## src/rtl/serial_alu_seq_if.sv

```systemverilog
// Host/slice bundle for the bit-serial ALU sequencer.
// slave is the sequencer side; master is the host plus slice side.
interface serial_alu_seq_if #(
  parameter int WIDTH = 8
);
  logic             start;
  logic             abort;
  logic [WIDTH-1:0] op_a;
  logic [WIDTH-1:0] op_b;
  logic             op_m;
  logic [1:0]       op_s;
  logic             op_cin;
  logic             Ai;
  logic             Bi;
  logic             Ci;
  logic             S1;
  logic             S0;
  logic             M;
  logic             Cout;
  logic             Fi;
  logic             busy;
  logic             done;
  logic [WIDTH-1:0] result;
  logic             carry_out;

  modport slave (
    input  start, abort, op_a, op_b,
    input  op_m, op_s, op_cin,
    input  Cout, Fi,
    output Ai, Bi, Ci, S1, S0, M,
    output busy, done, result, carry_out
  );

  modport master (
    output start, abort, op_a, op_b,
    output op_m, op_s, op_cin,
    output Cout, Fi,
    input  Ai, Bi, Ci, S1, S0, M,
    input  busy, done, result, carry_out
  );
endinterface

```

## src/rtl/serial_alu_seq.sv

```systemverilog
// Bit-serial sequencer driving one combinational 1-bit ALU slice,
// LSB first, with carry fed back from Cout to Ci between bits.
module serial_alu_seq #(
  parameter int WIDTH = 8
) (
  input logic            clk,
  input logic            rst,
  serial_alu_seq_if.slave bus
);
  localparam int CW = $clog2(WIDTH + 1);
  localparam logic [CW-1:0] LAST = CW'(WIDTH - 1);

  typedef enum logic [1:0] {
    IDLE = 2'd0,
    RUN  = 2'd1,
    DONE = 2'd2
  } state_e;

  state_e           state_q, state_d;
  logic [WIDTH-1:0] a_sh_q, a_sh_d;
  logic [WIDTH-1:0] b_sh_q, b_sh_d;
  logic             ci_q, ci_d;
  logic [CW-1:0]    cnt_q, cnt_d;
  logic [WIDTH-1:0] result_q, result_d;
  logic             cout_q, cout_d;
  logic [1:0]       s_q, s_d;
  logic             m_q, m_d;
  logic [WIDTH:0]   shifted;

  always_ff @(posedge clk or posedge rst) begin
    if (rst) begin
      state_q  <= IDLE;
      a_sh_q   <= '0;
      b_sh_q   <= '0;
      ci_q     <= 1'b0;
      cnt_q    <= '0;
      result_q <= '0;
      cout_q   <= 1'b0;
      s_q      <= 2'b00;
      m_q      <= 1'b0;
    end else begin
      state_q  <= state_d;
      a_sh_q   <= a_sh_d;
      b_sh_q   <= b_sh_d;
      ci_q     <= ci_d;
      cnt_q    <= cnt_d;
      result_q <= result_d;
      cout_q   <= cout_d;
      s_q      <= s_d;
      m_q      <= m_d;
    end
  end

  // Slice pins come straight from flops; the shifters and carry
  // are cleared on leaving RUN so Ai/Bi/Ci read 0 when idle.
  always_comb begin
    state_d  = state_q;
    a_sh_d   = a_sh_q;
    b_sh_d   = b_sh_q;
    ci_d     = ci_q;
    cnt_d    = cnt_q;
    result_d = result_q;
    cout_d   = cout_q;
    s_d      = s_q;
    m_d      = m_q;
    shifted  = {bus.Fi, result_q} >> 1;
    unique case (state_q)
      IDLE: begin
        if (bus.start) begin
          state_d  = RUN;
          a_sh_d   = bus.op_a;
          b_sh_d   = bus.op_b;
          ci_d     = bus.op_cin;
          cnt_d    = '0;
          result_d = '0;
          cout_d   = 1'b0;
          s_d      = bus.op_s;
          m_d      = bus.op_m;
        end
      end
      RUN: begin
        if (bus.abort) begin
          state_d = IDLE;
          a_sh_d  = '0;
          b_sh_d  = '0;
          ci_d    = 1'b0;
        end else begin
          result_d = shifted[WIDTH-1:0];
          ci_d     = bus.Cout;
          a_sh_d   = a_sh_q >> 1;
          b_sh_d   = b_sh_q >> 1;
          cnt_d    = cnt_q + CW'(1);
          if (cnt_q == LAST) begin
            state_d = DONE;
            cout_d  = m_q ? 1'b0 : bus.Cout;
            a_sh_d  = '0;
            b_sh_d  = '0;
            ci_d    = 1'b0;
          end
        end
      end
      DONE: begin
        state_d = IDLE;
      end
      default: begin
        state_d = IDLE;
      end
    endcase
  end

  assign bus.Ai        = a_sh_q[0];
  assign bus.Bi        = b_sh_q[0];
  assign bus.Ci        = ci_q;
  assign bus.S1        = s_q[1];
  assign bus.S0        = s_q[0];
  assign bus.M         = m_q;
  assign bus.busy      = (state_q == RUN);
  assign bus.done      = (state_q == DONE);
  assign bus.result    = result_q;
  assign bus.carry_out = cout_q;
endmodule
```

## src/flat_wrapper.sv

```systemverilog
// flat-port wrapper written by rule: the top's interface ports become plain ports
module serial_alu_seq_flat 
#(
  parameter int WIDTH = 8
)
  (clk, rst, bus_start, bus_abort, bus_op_a, bus_op_b, bus_op_m, bus_op_s, bus_op_cin, bus_Cout, bus_Fi, bus_Ai, bus_Bi, bus_Ci, bus_S1, bus_S0, bus_M, bus_busy, bus_done, bus_result, bus_carry_out);
  serial_alu_seq_if #(.WIDTH(WIDTH)) bus_i ();
  input logic clk;
  input logic rst;
  input wire logic [$bits(bus_i.start)-1:0] bus_start;
  input wire logic [$bits(bus_i.abort)-1:0] bus_abort;
  input wire logic [$bits(bus_i.op_a)-1:0] bus_op_a;
  input wire logic [$bits(bus_i.op_b)-1:0] bus_op_b;
  input wire logic [$bits(bus_i.op_m)-1:0] bus_op_m;
  input wire logic [$bits(bus_i.op_s)-1:0] bus_op_s;
  input wire logic [$bits(bus_i.op_cin)-1:0] bus_op_cin;
  input wire logic [$bits(bus_i.Cout)-1:0] bus_Cout;
  input wire logic [$bits(bus_i.Fi)-1:0] bus_Fi;
  output wire logic [$bits(bus_i.Ai)-1:0] bus_Ai;
  output wire logic [$bits(bus_i.Bi)-1:0] bus_Bi;
  output wire logic [$bits(bus_i.Ci)-1:0] bus_Ci;
  output wire logic [$bits(bus_i.S1)-1:0] bus_S1;
  output wire logic [$bits(bus_i.S0)-1:0] bus_S0;
  output wire logic [$bits(bus_i.M)-1:0] bus_M;
  output wire logic [$bits(bus_i.busy)-1:0] bus_busy;
  output wire logic [$bits(bus_i.done)-1:0] bus_done;
  output wire logic [$bits(bus_i.result)-1:0] bus_result;
  output wire logic [$bits(bus_i.carry_out)-1:0] bus_carry_out;
  assign bus_i.start = bus_start;
  assign bus_i.abort = bus_abort;
  assign bus_i.op_a = bus_op_a;
  assign bus_i.op_b = bus_op_b;
  assign bus_i.op_m = bus_op_m;
  assign bus_i.op_s = bus_op_s;
  assign bus_i.op_cin = bus_op_cin;
  assign bus_i.Cout = bus_Cout;
  assign bus_i.Fi = bus_Fi;
  assign bus_Ai = bus_i.Ai;
  assign bus_Bi = bus_i.Bi;
  assign bus_Ci = bus_i.Ci;
  assign bus_S1 = bus_i.S1;
  assign bus_S0 = bus_i.S0;
  assign bus_M = bus_i.M;
  assign bus_busy = bus_i.busy;
  assign bus_done = bus_i.done;
  assign bus_result = bus_i.result;
  assign bus_carry_out = bus_i.carry_out;
  serial_alu_seq #(.WIDTH(WIDTH)) u_core (.clk(clk), .rst(rst), .bus(bus_i));
endmodule
```

## config.mk

```make
export PLATFORM = ihp-sg13g2
export DESIGN_NAME = serial_alu_seq_flat
export DESIGN_NICKNAME = d
export VERILOG_FILES = /design/src/rtl/serial_alu_seq_if.sv /design/src/rtl/serial_alu_seq.sv /design/src/flat_wrapper.sv
export SDC_FILE = /design/constraint.sdc
export NUM_CORES = 1
export LEC_CHECK = 0
export BUFFER_PORTS_ARGS = -buffer_cell sg13g2_buf_2
export CAP_MARGIN = 20
export CORE_MARGIN = 24
export CORE_UTILIZATION = 30
export DETAILED_ROUTE_END_ITERATION = 10
export PLACE_DENSITY_LB_ADDON = 0.1
export SETUP_SLACK_MARGIN = 0.2
export SYNTH_ARGS = -nofsm -noshare
export SYNTH_HDL_FRONTEND = slang
export SYNTH_SLANG_ARGS = --single-unit
```

## constraint.sdc

```tcl
create_clock -name clk -period 3.2 [get_ports clk]
set_clock_uncertainty 0.15 [all_clocks]
set_input_delay 0.16 -clock clk [delete_from_list [all_inputs] [get_ports clk]]
set_output_delay 0.16 -clock clk [all_outputs]
set_load 0.03 [all_outputs]
```

## ihp-sg13g2_excerpts/config.mk

```make
# From ihp-sg13g2/config.mk (excerpt)
# The design's config.mk overrides what is set with ?=.
export DONT_USE_CELLS += \
sg13g2_lgcp_1 \
sg13g2_sighold \
sg13g2_slgcp_1 \
sg13g2_dfrbp_2
export CORE_MARGIN ?= 17.5
export PLACE_DENSITY ?= 0.65
export MIN_ROUTING_LAYER    ?= Metal2
export MAX_ROUTING_LAYER    ?= Metal5
```

## ihp-sg13g2_excerpts/tech.lef

```lef
# From ihp-sg13g2/lef/sg13g2_tech.lef (excerpt)
LAYER Metal2
  TYPE ROUTING ;
  DIRECTION VERTICAL ;
  PITCH 0.48 ;
  WIDTH 0.20 ;
END Metal2
LAYER Metal3
  TYPE ROUTING ;
  DIRECTION HORIZONTAL ;
  PITCH 0.42 ;
  WIDTH 0.20 ;
END Metal3
LAYER Metal4
  TYPE ROUTING ;
  DIRECTION VERTICAL ;
  PITCH 0.48 ;
  WIDTH 0.20 ;
END Metal4
LAYER Metal5
  TYPE ROUTING ;
  DIRECTION HORIZONTAL ;
  PITCH 0.42 ;
  WIDTH 0.20 ;
END Metal5
# From ihp-sg13g2/lef/sg13g2_stdcell.lef (excerpt)
SITE CoreSite
  CLASS CORE ;
  SIZE 0.48 BY 3.78 ;
END CoreSite
```

## ihp-sg13g2_excerpts/setRC.tcl

```tcl
# From ihp-sg13g2/setRC.tcl (excerpt)
# Resistance in kohm and capacitance in pF, per um of wire. Final timing uses extracted values instead.
set_layer_rc -layer Metal2 -resistance 2.53519E-03 -capacitance 1.69121E-04
set_layer_rc -layer Metal3 -resistance 1.54329E-03 -capacitance 1.82832E-04
set_layer_rc -layer Metal4 -resistance 6.31424E-04 -capacitance 1.66454E-04
set_layer_rc -layer Metal5 -resistance 6.84051E-04 -capacitance 8.57431E-05
set_wire_rc -signal -resistance 2.07259E-03 -capacitance 1.73072E-04
set_wire_rc -clock -resistance 2.48603E-03 -capacitance 1.44812E-04
```

## ihp-sg13g2_excerpts/cells.lib

```liberty
/* Parts of the Liberty data used for synthesis and timing (excerpt, values as in the source).
   Cells: for some kinds of gate, the type with the most total area after synthesis of the first
   run. It also covers part of the worst setup path after layout of the first run. Delay tables are
   given for some arcs of that path, cut to the rows and columns near its slews and loads. Other
   cells, attributes and tables are omitted. */
/* ihp-sg13g2/lib/sg13g2_stdcell_typ_1p20V_25C.lib */
library (sg13g2_stdcell_typ_1p20V_25C) {
  delay_model : table_lookup;
  capacitive_load_unit (1,pf);
  leakage_power_unit : "1pW";
  time_unit : "1ns";
  voltage_unit : "1V";
  nom_temperature : 25;
  nom_voltage : 1.2;
  operating_conditions (sg13g2_stdcell_typ_1p20V_25C) {
    process : 1;
    temperature : 25;
    voltage : 1.2;
  }
  lu_table_template (TIMING_DELAY_7x7ds1) {
    variable_1 : input_net_transition;
    variable_2 : total_output_net_capacitance;
  }
  cell (sg13g2_a21o_1) {
    area : 12.7008;
    cell_leakage_power : 158.296;
    pin (X) {
      direction : "output";
      function : "((A1*A2)+B1)";
    }
    pin (A1) {
      direction : "input";
      capacitance : 0.00271758;
    }
    pin (A2) {
      direction : "input";
      capacitance : 0.00280734;
    }
    pin (B1) {
      direction : "input";
      capacitance : 0.00263163;
    }
  }
  cell (sg13g2_buf_1) {
    area : 7.2576;
    pin (X) {
      direction : "output";
      function : "A";
      timing () {
        related_pin : "A";
        timing_sense : positive_unate;
        timing_type : combinational;
        cell_rise (TIMING_DELAY_7x7ds1) {
          index_1 ("0.0966, 0.174");
          index_2 ("0.001, 0.0234, 0.039");
          values ( \
            "0.0829743, 0.149228, 0.192875", \
            "0.103788, 0.170779, 0.214343" \
          );
        }
      }
    }
    pin (A) {
      direction : "input";
      capacitance : 0.00226339;
    }
  }
  cell (sg13g2_buf_2) {
    area : 9.072;
    pin (X) {
      direction : "output";
      function : "A";
      timing () {
        related_pin : "A";
        timing_sense : positive_unate;
        timing_type : combinational;
        cell_rise (TIMING_DELAY_7x7ds1) {
          index_1 ("0.0186, 0.0966, 0.174");
          index_2 ("0.001, 0.0468");
          values ( \
            "0.0560683, 0.126202", \
            "0.0935084, 0.164723", \
            "0.117733, 0.190429" \
          );
        }
      }
    }
    pin (A) {
      direction : "input";
      capacitance : 0.00261926;
    }
  }
  cell (sg13g2_dfrbpq_1) {
    area : 48.9888;
    cell_leakage_power : 510.516;
    pin (Q) {
      direction : "output";
      function : "IQ";
      timing () {
        related_pin : "CLK";
        timing_sense : non_unate;
        timing_type : rising_edge;
        cell_rise (TIMING_DELAY_7x7ds1) {
          index_1 ("0.0186, 0.0966, 0.174");
          index_2 ("0.039, 0.0648, 0.108");
          values ( \
            "0.264872, 0.336742, 0.456284", \
            "0.303134, 0.374646, 0.494267", \
            "0.328671, 0.400172, 0.519756" \
          );
        }
      }
    }
    pin (CLK) {
      direction : "input";
      capacitance : 0.00276968;
    }
    pin (D) {
      direction : "input";
      capacitance : 0.00141962;
    }
    pin (RESET_B) {
      direction : "input";
      capacitance : 0.00508666;
    }
    ff (IQ,IQN) {
      clear : "RESET_B'";
      clocked_on : "CLK";
      next_state : "D";
    }
  }
  cell (sg13g2_inv_1) {
    area : 5.4432;
    cell_leakage_power : 63.0032;
    pin (Y) {
      direction : "output";
      function : "!(A)";
      timing () {
        related_pin : "A";
        timing_sense : negative_unate;
        timing_type : combinational;
        cell_fall (TIMING_DELAY_7x7ds1) {
          index_1 ("0.0966, 0.174");
          index_2 ("0.001, 0.0234");
          values ( \
            "0.0396842, 0.11785", \
            "0.0504068, 0.151895" \
          );
        }
      }
    }
    pin (A) {
      direction : "input";
      capacitance : 0.00286745;
    }
  }
  cell (sg13g2_mux2_1) {
    area : 18.144;
    cell_leakage_power : 246.339;
    pin (X) {
      direction : "output";
      function : "(!S*A0)+(S*A1)";
    }
    pin (A0) {
      direction : "input";
      capacitance : 0.00278055;
    }
    pin (A1) {
      direction : "input";
      capacitance : 0.00288461;
    }
    pin (S) {
      direction : "input";
      capacitance : 0.00505031;
    }
  }
  cell (sg13g2_nand3b_1) {
    area : 12.7008;
    cell_leakage_power : 134.524;
    pin (Y) {
      direction : "output";
      function : "!(!A_N*B*C)";
    }
    pin (A_N) {
      direction : "input";
      capacitance : 0.00222256;
    }
    pin (B) {
      direction : "input";
      capacitance : 0.00297309;
    }
    pin (C) {
      direction : "input";
      capacitance : 0.00298984;
    }
  }
  cell (sg13g2_nor2_1) {
    area : 7.2576;
    pin (Y) {
      direction : "output";
      function : "!(A+B)";
      timing () {
        related_pin : "A";
        timing_sense : negative_unate;
        timing_type : combinational;
        cell_rise (TIMING_DELAY_7x7ds1) {
          index_1 ("0.0966, 0.174, 0.3294");
          index_2 ("0.001, 0.0234");
          values ( \
            "0.0656106, 0.20404", \
            "0.078468, 0.231196", \
            "0.0942048, 0.278964" \
          );
        }
      }
    }
    pin (A) {
      direction : "input";
      capacitance : 0.00304068;
    }
    pin (B) {
      direction : "input";
      capacitance : 0.00291906;
    }
  }
}
```

Use of the excerpt's cells after synthesis of the first run
cells by type
  cell type         number  area of all instances (µm²)
  dfrbpq_1          35      1714.6
  a21o_1            19      241.3
  nand3b_1          15      190.5
  mux2_1            10      181.4
  inv_1             26      141.5
  buf_1             6       43.5
  nor2_1            4       29.0
  buf_2             3       27.2
  other types (20)  88      924.7
  all cells         206     3493.9

Worst setup path after layout of the first run, arc by arc
Loads are pin plus wire capacitance. Wire resistance can move a delay away from a plain table lookup.

start of the path
  path kind = register to output
  clock arrival at the launching flip-flop = 0.2234 ns

arc by arc
  cell type  pins      transitions   wire delay to the input (ns)  input transition (ns)  load capacitance (pF)  arc delay (ns)  arrival at the output (ns)
  dfrbpq_1   CLK to Q  rise to rise  0.0000                        0.0371                 0.0395                 0.2752          0.4986
  buf_1      A to X    rise to rise  0.0004                        0.1652                 0.0349                 0.2002          0.6991
  inv_1      A to Y    rise to fall  0.0002                        0.1481                 0.0184                 0.1192          0.8185
  buf_1      A to X    fall to fall  0.0002                        0.0931                 0.0307                 0.1569          0.9756
  nor2_1     A to Y    fall to rise  0.0002                        0.1011                 0.0043                 0.0867          1.0625
  buf_2      A to X    rise to rise  0.0000                        0.0622                 0.0347                 0.1287          1.1912

end of the path
  data arrival time = 1.1917 ns
  data required time = 2.8900 ns
  setup slack = 1.6983 ns

==> impl_metrics.csv, run 1 <==
group,metric,value,unit
cts,cts_setup_buffers,0,
global_route,grt_pass1_wl,12060,um
run,max-cap-violations,0,
power,ir_drop,0.002681,V
sta,fmax,665.9,MHz
sta,slew_viol_final,0,
critical_path,start_kind,"register",
route,num_vias,1627,
placed_design,postPlaceCellArea,3872,um^2
final_layout,instances_no_fill,278,
route,metal2_length,3680,um
sta,fin_crit_sh,0.4693,
route,ant_nets,0,
route,route.detailed.drc,0,
synth,synthCells,206,
power,switching_share,0.2176,
power,p_clk_frac,0.195,
critical_path,worstPathArrival,1.19,ns
placed_design,io_buffers,42,
synth,ys_ff_latch,35,
power,seqPwrFrac,0.632,
floorplan,dieArea,24310,um^2
route,wire_per_inst,26.91,um
global_route,grt_max_degree,9,
final_layout,n_antenna_cell,0,
synth,mappedNetlistArea,3495,um^2
critical_path,crit_path_top_delay_cell,"dfrbpq_1",
sta,finalHoldViolations,0,
synth,synth_fp_nets,232,
final_layout,final_area,4128,um^2
placed_design,hpwl,5765,um
critical_path,crit_path_max_incr_delay,0.28,ns
global_route,antenna_found_initial,0,
sta,tns,0,ns
cts,cts.clk_slew.worst_paths,0.04,ns
floorplan,n_tap_cell,0,
sta,slew_headroom,0.8720,
final_layout,final_util,0.3762,
global_route,first_global_vias,1802,
cts,clockBufferDepth,2,
critical_path,crit_top_cell,"buf_1",
cts,clk_latency,0.23,ns
cts,cts_tree,"built",
synth,synthFlopType,"dfrbpq_1",
critical_path,path_class,"register to output pin",
power,pwr-share-comb,0.173,
power,leakage,444.9,nW
final_layout,syn2layout_area_growth,18.12,%
floorplan,die-width,155.9,um
floorplan,ios,43,
floorplan,core_area,10970,um^2
final_layout,layout-drive-gt1-share,0.2014,
route,metal3_length,3639,um
power,powerDensity,270.2,nW/um^2
synth,avgSynthCellArea,16.96,um^2
floorplan,initial_utilization,0.3185,
global_route,grt.total_usage,0.04547,
route,first_pass_iters,4,
power,p_sw,0.2427,mW
placed_design,gp_congestion,0.5256,
cts,clkSinkCount,35,
synth,synth_warnings,1,
cts,cts_buffers,9,
critical_path,critPathMaxFanout,8,
power,p_int,0.8721,mW
sta,setup_viol_count_final,0,
route,wl_metal4,151,um
critical_path,cp_cell_sequence,"buf_1, inv_1, buf_1, nor2_1, buf_2",
route,wirelength,7480,um
min_path,hp-class,"primary input to register",
final_layout,nNetsFinal,301,
sta,period_minus_slack,1.502,ns
critical_path,required,2.89,ns
sta,tightest_slew,0.3210,ns
cts,cts-resized-gates,0,
global_route,grt-ovfl-total,0,
synth,ys_types,28,
sta,rsz0062_at_grt,"false",
sta,drv_fanout,0,
route,via_per_inst,5.853,
floorplan,die_y,155.9,um
synth,synth_seq_area_share,0.4907,
status,outcome,"completed",
floorplan,rows,27,
cts,cts_root_buf,"buf_4",
placed_design,dp.cells,258,
route,dr.first_iter.drc_count,70,
critical_path,critPathCaptureType,"output pin",
cts,htree_num_levels,3,
-- per-stage QoR --
step	total power [mW]	worst slack, ns	hold slack (ns)
floorplan	0.8428	2.075	0.1202
global placement	0.9054	1.952	0.1378
detailed placement	0.9041	1.929	0.1379
CTS	1.125	1.676	0.02621
global route	1.169	1.552	0.02616
finish	1.115	1.698	0.03728
-- cell usage after synthesis (all sizes together), types with 2 or more instances --
cell type	instances	area (um^2)
nand2b	18	168.7
inv	27	148.8
a21o	19	241.3
or3	2	25.40
o21ai	7	63.50
dfrbpq	35	1715
a21oi	22	199.6
nand3b	15	190.5
a22oi	17	184.4
nor2	5	39.92
nor3	4	36.29
nand2	3	29.03
buf	15	185.1
mux2	10	181.4
-- path summary, 6_finish.rpt --
kind                                                from                                to  slack, ns  depth (start not counted)
setup / recovery           u_core.state_q[0]$_DFFE_PP0P_                          bus_busy       1.70                          5
hold / removal                                  bus_Cout         u_core.bus.Ci$_DFFE_PP0P_       0.04                          4
setup reg to reg           u_core.state_q[0]$_DFFE_PP0P_  u_core.bus.result[0]$_DFFE_PP0P_       1.93                          4
hold reg to reg             u_core.a_sh_q[0]$_DFFE_PP0P_      u_core.a_sh_q[0]$_DFFE_PP0P_       0.15                          2
max in group asynchronous                            rst  u_core.bus.carry_out$_DFFE_PP0P_       2.23                          4
min in group asynchronous                            rst      u_core.a_sh_q[4]$_DFFE_PP0P_       0.07                          2
-- cells in the final DEF, fill, tap and decap left out, types with 2 or more instances in the layout --
cell / count
nor2_1: 4
or3_1: 2
dlygate4sd3_1: 6
nand2b_1: 17
buf_2: 42
nand2_2: 2
nand3b_1: 15
mux2_1: 10
inv_1: 31
buf_1: 25
buf_4: 9
dfrbpq_1: 35
a21oi_1: 22
o21ai_1: 7
a21o_1: 19
nor3_1: 4
a22oi_1: 17
-- cells by family (layout without fill, tap and decap cells) --
kind of cell,after synthesis,in the layout,share of synthesized area
AO/OA/AOI/OAI,66,66,0.2013
AND/OR/NAND/NOR,52,52,0.1563
buffers and inverters,42,114,0.09555
flip-flops,35,35,0.4907
multiplexers,10,10,0.05193
XOR/XNOR,1,1,0.004154
-- critical path, delay by kind of cell (launching register included) --
family | cells | cell delay (ns)
simple gates | 1 | 0.09
buf+inv | 4 | 0.61
flops | 1 | 0.28
-- area by class of cell --
| type | count | area, um^2 |
|---|---|---|
| Timing Repair Buffer | 73 | 660.4 |
| Sequential cell | 35 | 1715 |
| Inverter | 27 | 148.8 |
| Fill cell | 718 | 6846 |
| Clock buffer | 9 | 130.6 |
| Clock inverter | 5 | 27.22 |
| Multi-Input combinational cell | 129 | 1446 |
-- timing repair --
item                                    in CTS  in global routing
endpoints found under the hold margin        6                  0
hold buffers                                 6                  0
endpoints found under the setup margin       0                  0
-- layer usage --
layer	track usage	part of all wire
Metal2	0.1034	0.49
Metal3	0.08021	0.49
Metal4	0.0005663	0.020
Metal5	0	0.0012
-- sequential cells by signal, summed over array words and instances (netlist names) --
signal	count
u_core.a_sh_q	8
u_core.b_sh_q	8
u_core.bus.Ci	1
u_core.bus.M	1
u_core.bus.carry_out	1
u_core.bus.result	8
u_core.cnt_q	4
u_core.s_q	2
u_core.state_q	2
-- power groups by stage --
stage | logic (mW) | registers (mW) | clock network (mW)
3_3_place_gp | 0.191 | 0.714 | 0
5_1_grt | 0.216 | 0.712 | 0.240
6_report | 0.193 | 0.705 | 0.217
4_1_cts | 0.196 | 0.706 | 0.223
3_5_place_dp | 0.191 | 0.713 | 0
2_1_floorplan | 0.114 | 0.729 | 0
No activity file was read; power rests on OpenSTA's default activity.
==> run 2, diff against run 1 <==
Clock period 3.2 ns to 1.49 ns, I/O delays scaled along.
==> run 2 against run 1 <==
Highest routed layer is now Metal4. Critical path depth unchanged. Sequential power up 120%. Die area stayed put. Final area grew 7.6%. Clock power is 120% higher. Setup slack worse by 1.4 ns. Routed wire length grew 3.4%. Total power rose by 120%. Sequential share of layout area is 2.9 points lower. Via count grew 5.5%. The run now ends with hold timing unresolved.
==> impl_metrics.csv, run 2 (same netlist as run 1, synthesis figures left out) <==
group,metric,value,unit
power,ir_drop,0.004210,V
global_route,grt_max_degree,9,
route,dr.first_iter.drc_count,50,
sta,drv_fanout,0,
sta,period_minus_slack,1.174,ns
route,via_per_inst,5.739,
critical_path,critPathCaptureType,"output pin",
critical_path,required,1.27,ns
power,total_power,2.437,mW
floorplan,n_tap_cell,0,
floorplan,die-width,155.9,um
global_route,grt_pass1_wl,12260,um
placed_design,hpwl,5868,um
critical_path,critPathMaxFanout,8,
cts,clkSinkCount,35,
critical_path,startpoint,"u_core.state_q[1]$_DFFE_PP0P_",
sta,fin_crit_sh,0.7877,
status,outcome,"finished, violations left",
sta,tns,0,ns
critical_path,crit_top_cell,"buf_2",
final_layout,layout_commonest_cell,"buf_2",
global_route,antenna_found_initial,0,
sta,finalHoldWorstSlack,-0.006062,ns
critical_path,reg2reg_from,"u_core.cnt_q[0]$_DFFE_PP0P_",
floorplan,ios,43,
final_layout,syn2layout_area_growth,27.10,%
sta,slew_headroom,0.9073,
route,wire_per_inst,25.87,um
cts,cts_root_buf,"buf_4",
final_layout,layout-drive-gt1-share,0.2140,
sta,fmax,852.0,MHz
critical_path,crit_buf_inv,4,
global_route,first_global_vias,1911,
sta,setup_viol_count_final,0,
power,powerDensity,548.7,nW/um^2
floorplan,core_area,10970,um^2
placed_design,io_buffers,42,
route,ant_nets,0,
sta,finalHoldViolations,1,
global_route,grt-ovfl-total,0,
route,first_pass_iters,4,
sta,slew_viol_final,0,
placed_design,gp_congestion,0.5237,
min_path,hold_end,"u_core.state_q[0]$_DFFE_PP0P_",
final_layout,nNetsFinal,322,
critical_path,critPathTopFamily,"buffers and inverters",
cts,clk_latency,0.23,ns
sta,tightest_slew,0.2324,ns
critical_path,worstPathArrival,0.95,ns
cts,cts_tree,"built",
route,route.detailed.drc,0,
critical_path,path_class,"register to output pin",
critical_path,crit_path_max_incr_delay,0.21,ns
critical_path,cp_cell_sequence,"buf_4, buf_2, buf_2, nor2_1, buf_2",
route,num_vias,1716,
final_layout,final_cell_mix,"buf_2 (45), dfrbpq_1 (33), inv_1 (30)",
cts,cts.clk_slew.worst_paths,0.04,ns
sta,rsz0062_at_grt,"false",
critical_path,reg2reg_depth,4,
min_path,hp-class,"primary input to register",
run,max-cap-violations,0,
critical_path,crit_path_top_delay_cell,"dfrbpq_2",
final_layout,n_antenna_cell,0,
route,wirelength,7734,um
critical_path,r2r_slack,0.39,ns
power,leakage,429.6,nW
floorplan,dieArea,24310,um^2
status,violations,"hold timing",
floorplan,rows,27,
floorplan,initial_utilization,0.3185,
final_layout,final_util,0.4048,
cts,cts_buffers,9,
min_path,min_path_cells,3,
min_path,worstHoldStart,"bus_start",
critical_path,start_kind,"register",
cts,clockBufferDepth,2,
floorplan,die_y,155.9,um
critical_path,reg2reg_to,"u_core.a_sh_q[6]$_DFFE_PP0P_",
cts,htree_num_levels,3,
global_route,grt.total_usage,0.04613,
==> run 2: worst max-delay path by stage <==
stage	end	slack, ns	cells after the start
floorplan	u_core.a_sh_q[0]$_DFFE_PP0P_	0.45	1
global placement	u_core.a_sh_q[0]$_DFFE_PP0P_	0.30	5
detailed placement	u_core.b_sh_q[2]$_DFFE_PP0P_	0.33	5
CTS	bus_busy	0.22	5
global route	bus_busy	0.22	5
finish	bus_busy	0.32	5
==> run 2: worst min-delay path: cells and delay by family <==
family                 cells  cell delay [ns]
AND/OR/NAND/NOR            1             0.10
buffers and inverters      1             0.11
AO/OA/AOI/OAI              1             0.05
==> run 2: what timing repair did <==
action                                  CTS  global route
gates cloned                              0             0
hold buffers                             19             2
gates resized for setup                   5             4
setup buffers                             0             2
hold endpoints to repair                 20             2
endpoints found under the setup margin    1             1
==> run 2: cell type report <==
cell class / instances / area, um^2
clock buffers: 9 / 130.6
clock inverters: 5 / 27.22
fillers: 713 / 6532
inverters: 27 / 150.6
multi-input cells: 129 / 1446
flip-flops and latches: 35 / 1718
repair buffers: 94 / 968.9
==> run 2: power breakdown <==
part | internal (mW) | total [mW] | switching [mW]
logic | 0.214 | 0.449 | 0.235
clock network | 0.231 | 0.470 | 0.239
registers | 1.46 | 1.52 | 0.0584
==> run 2: through the flow <==
stage	area (um^2)	hold WS [ns]	instances	setup slack, ns
floorplan	3495	0.03488	206	0.4502
global placement	3903	0.09986	262	0.2957
detailed placement	3903	0.1009	262	0.3279
CTS	4380	0.001557	295	0.2205
global route	4442	0.02189	299	0.2166
finish	4442	-0.006062	299	0.3163
==> run 2: metal layers <==
| metal | vias up | track usage | routed length [um] |
|---|---|---|---|
| Metal5 | - | 0 | 0 |
| Metal1 | 920 | - | - |
| Metal2 | 778 | 0.1059 | 3914 |
| Metal4 | 0 | 0 | 69 |
| Metal3 | 18 | 0.08108 | 3750 |
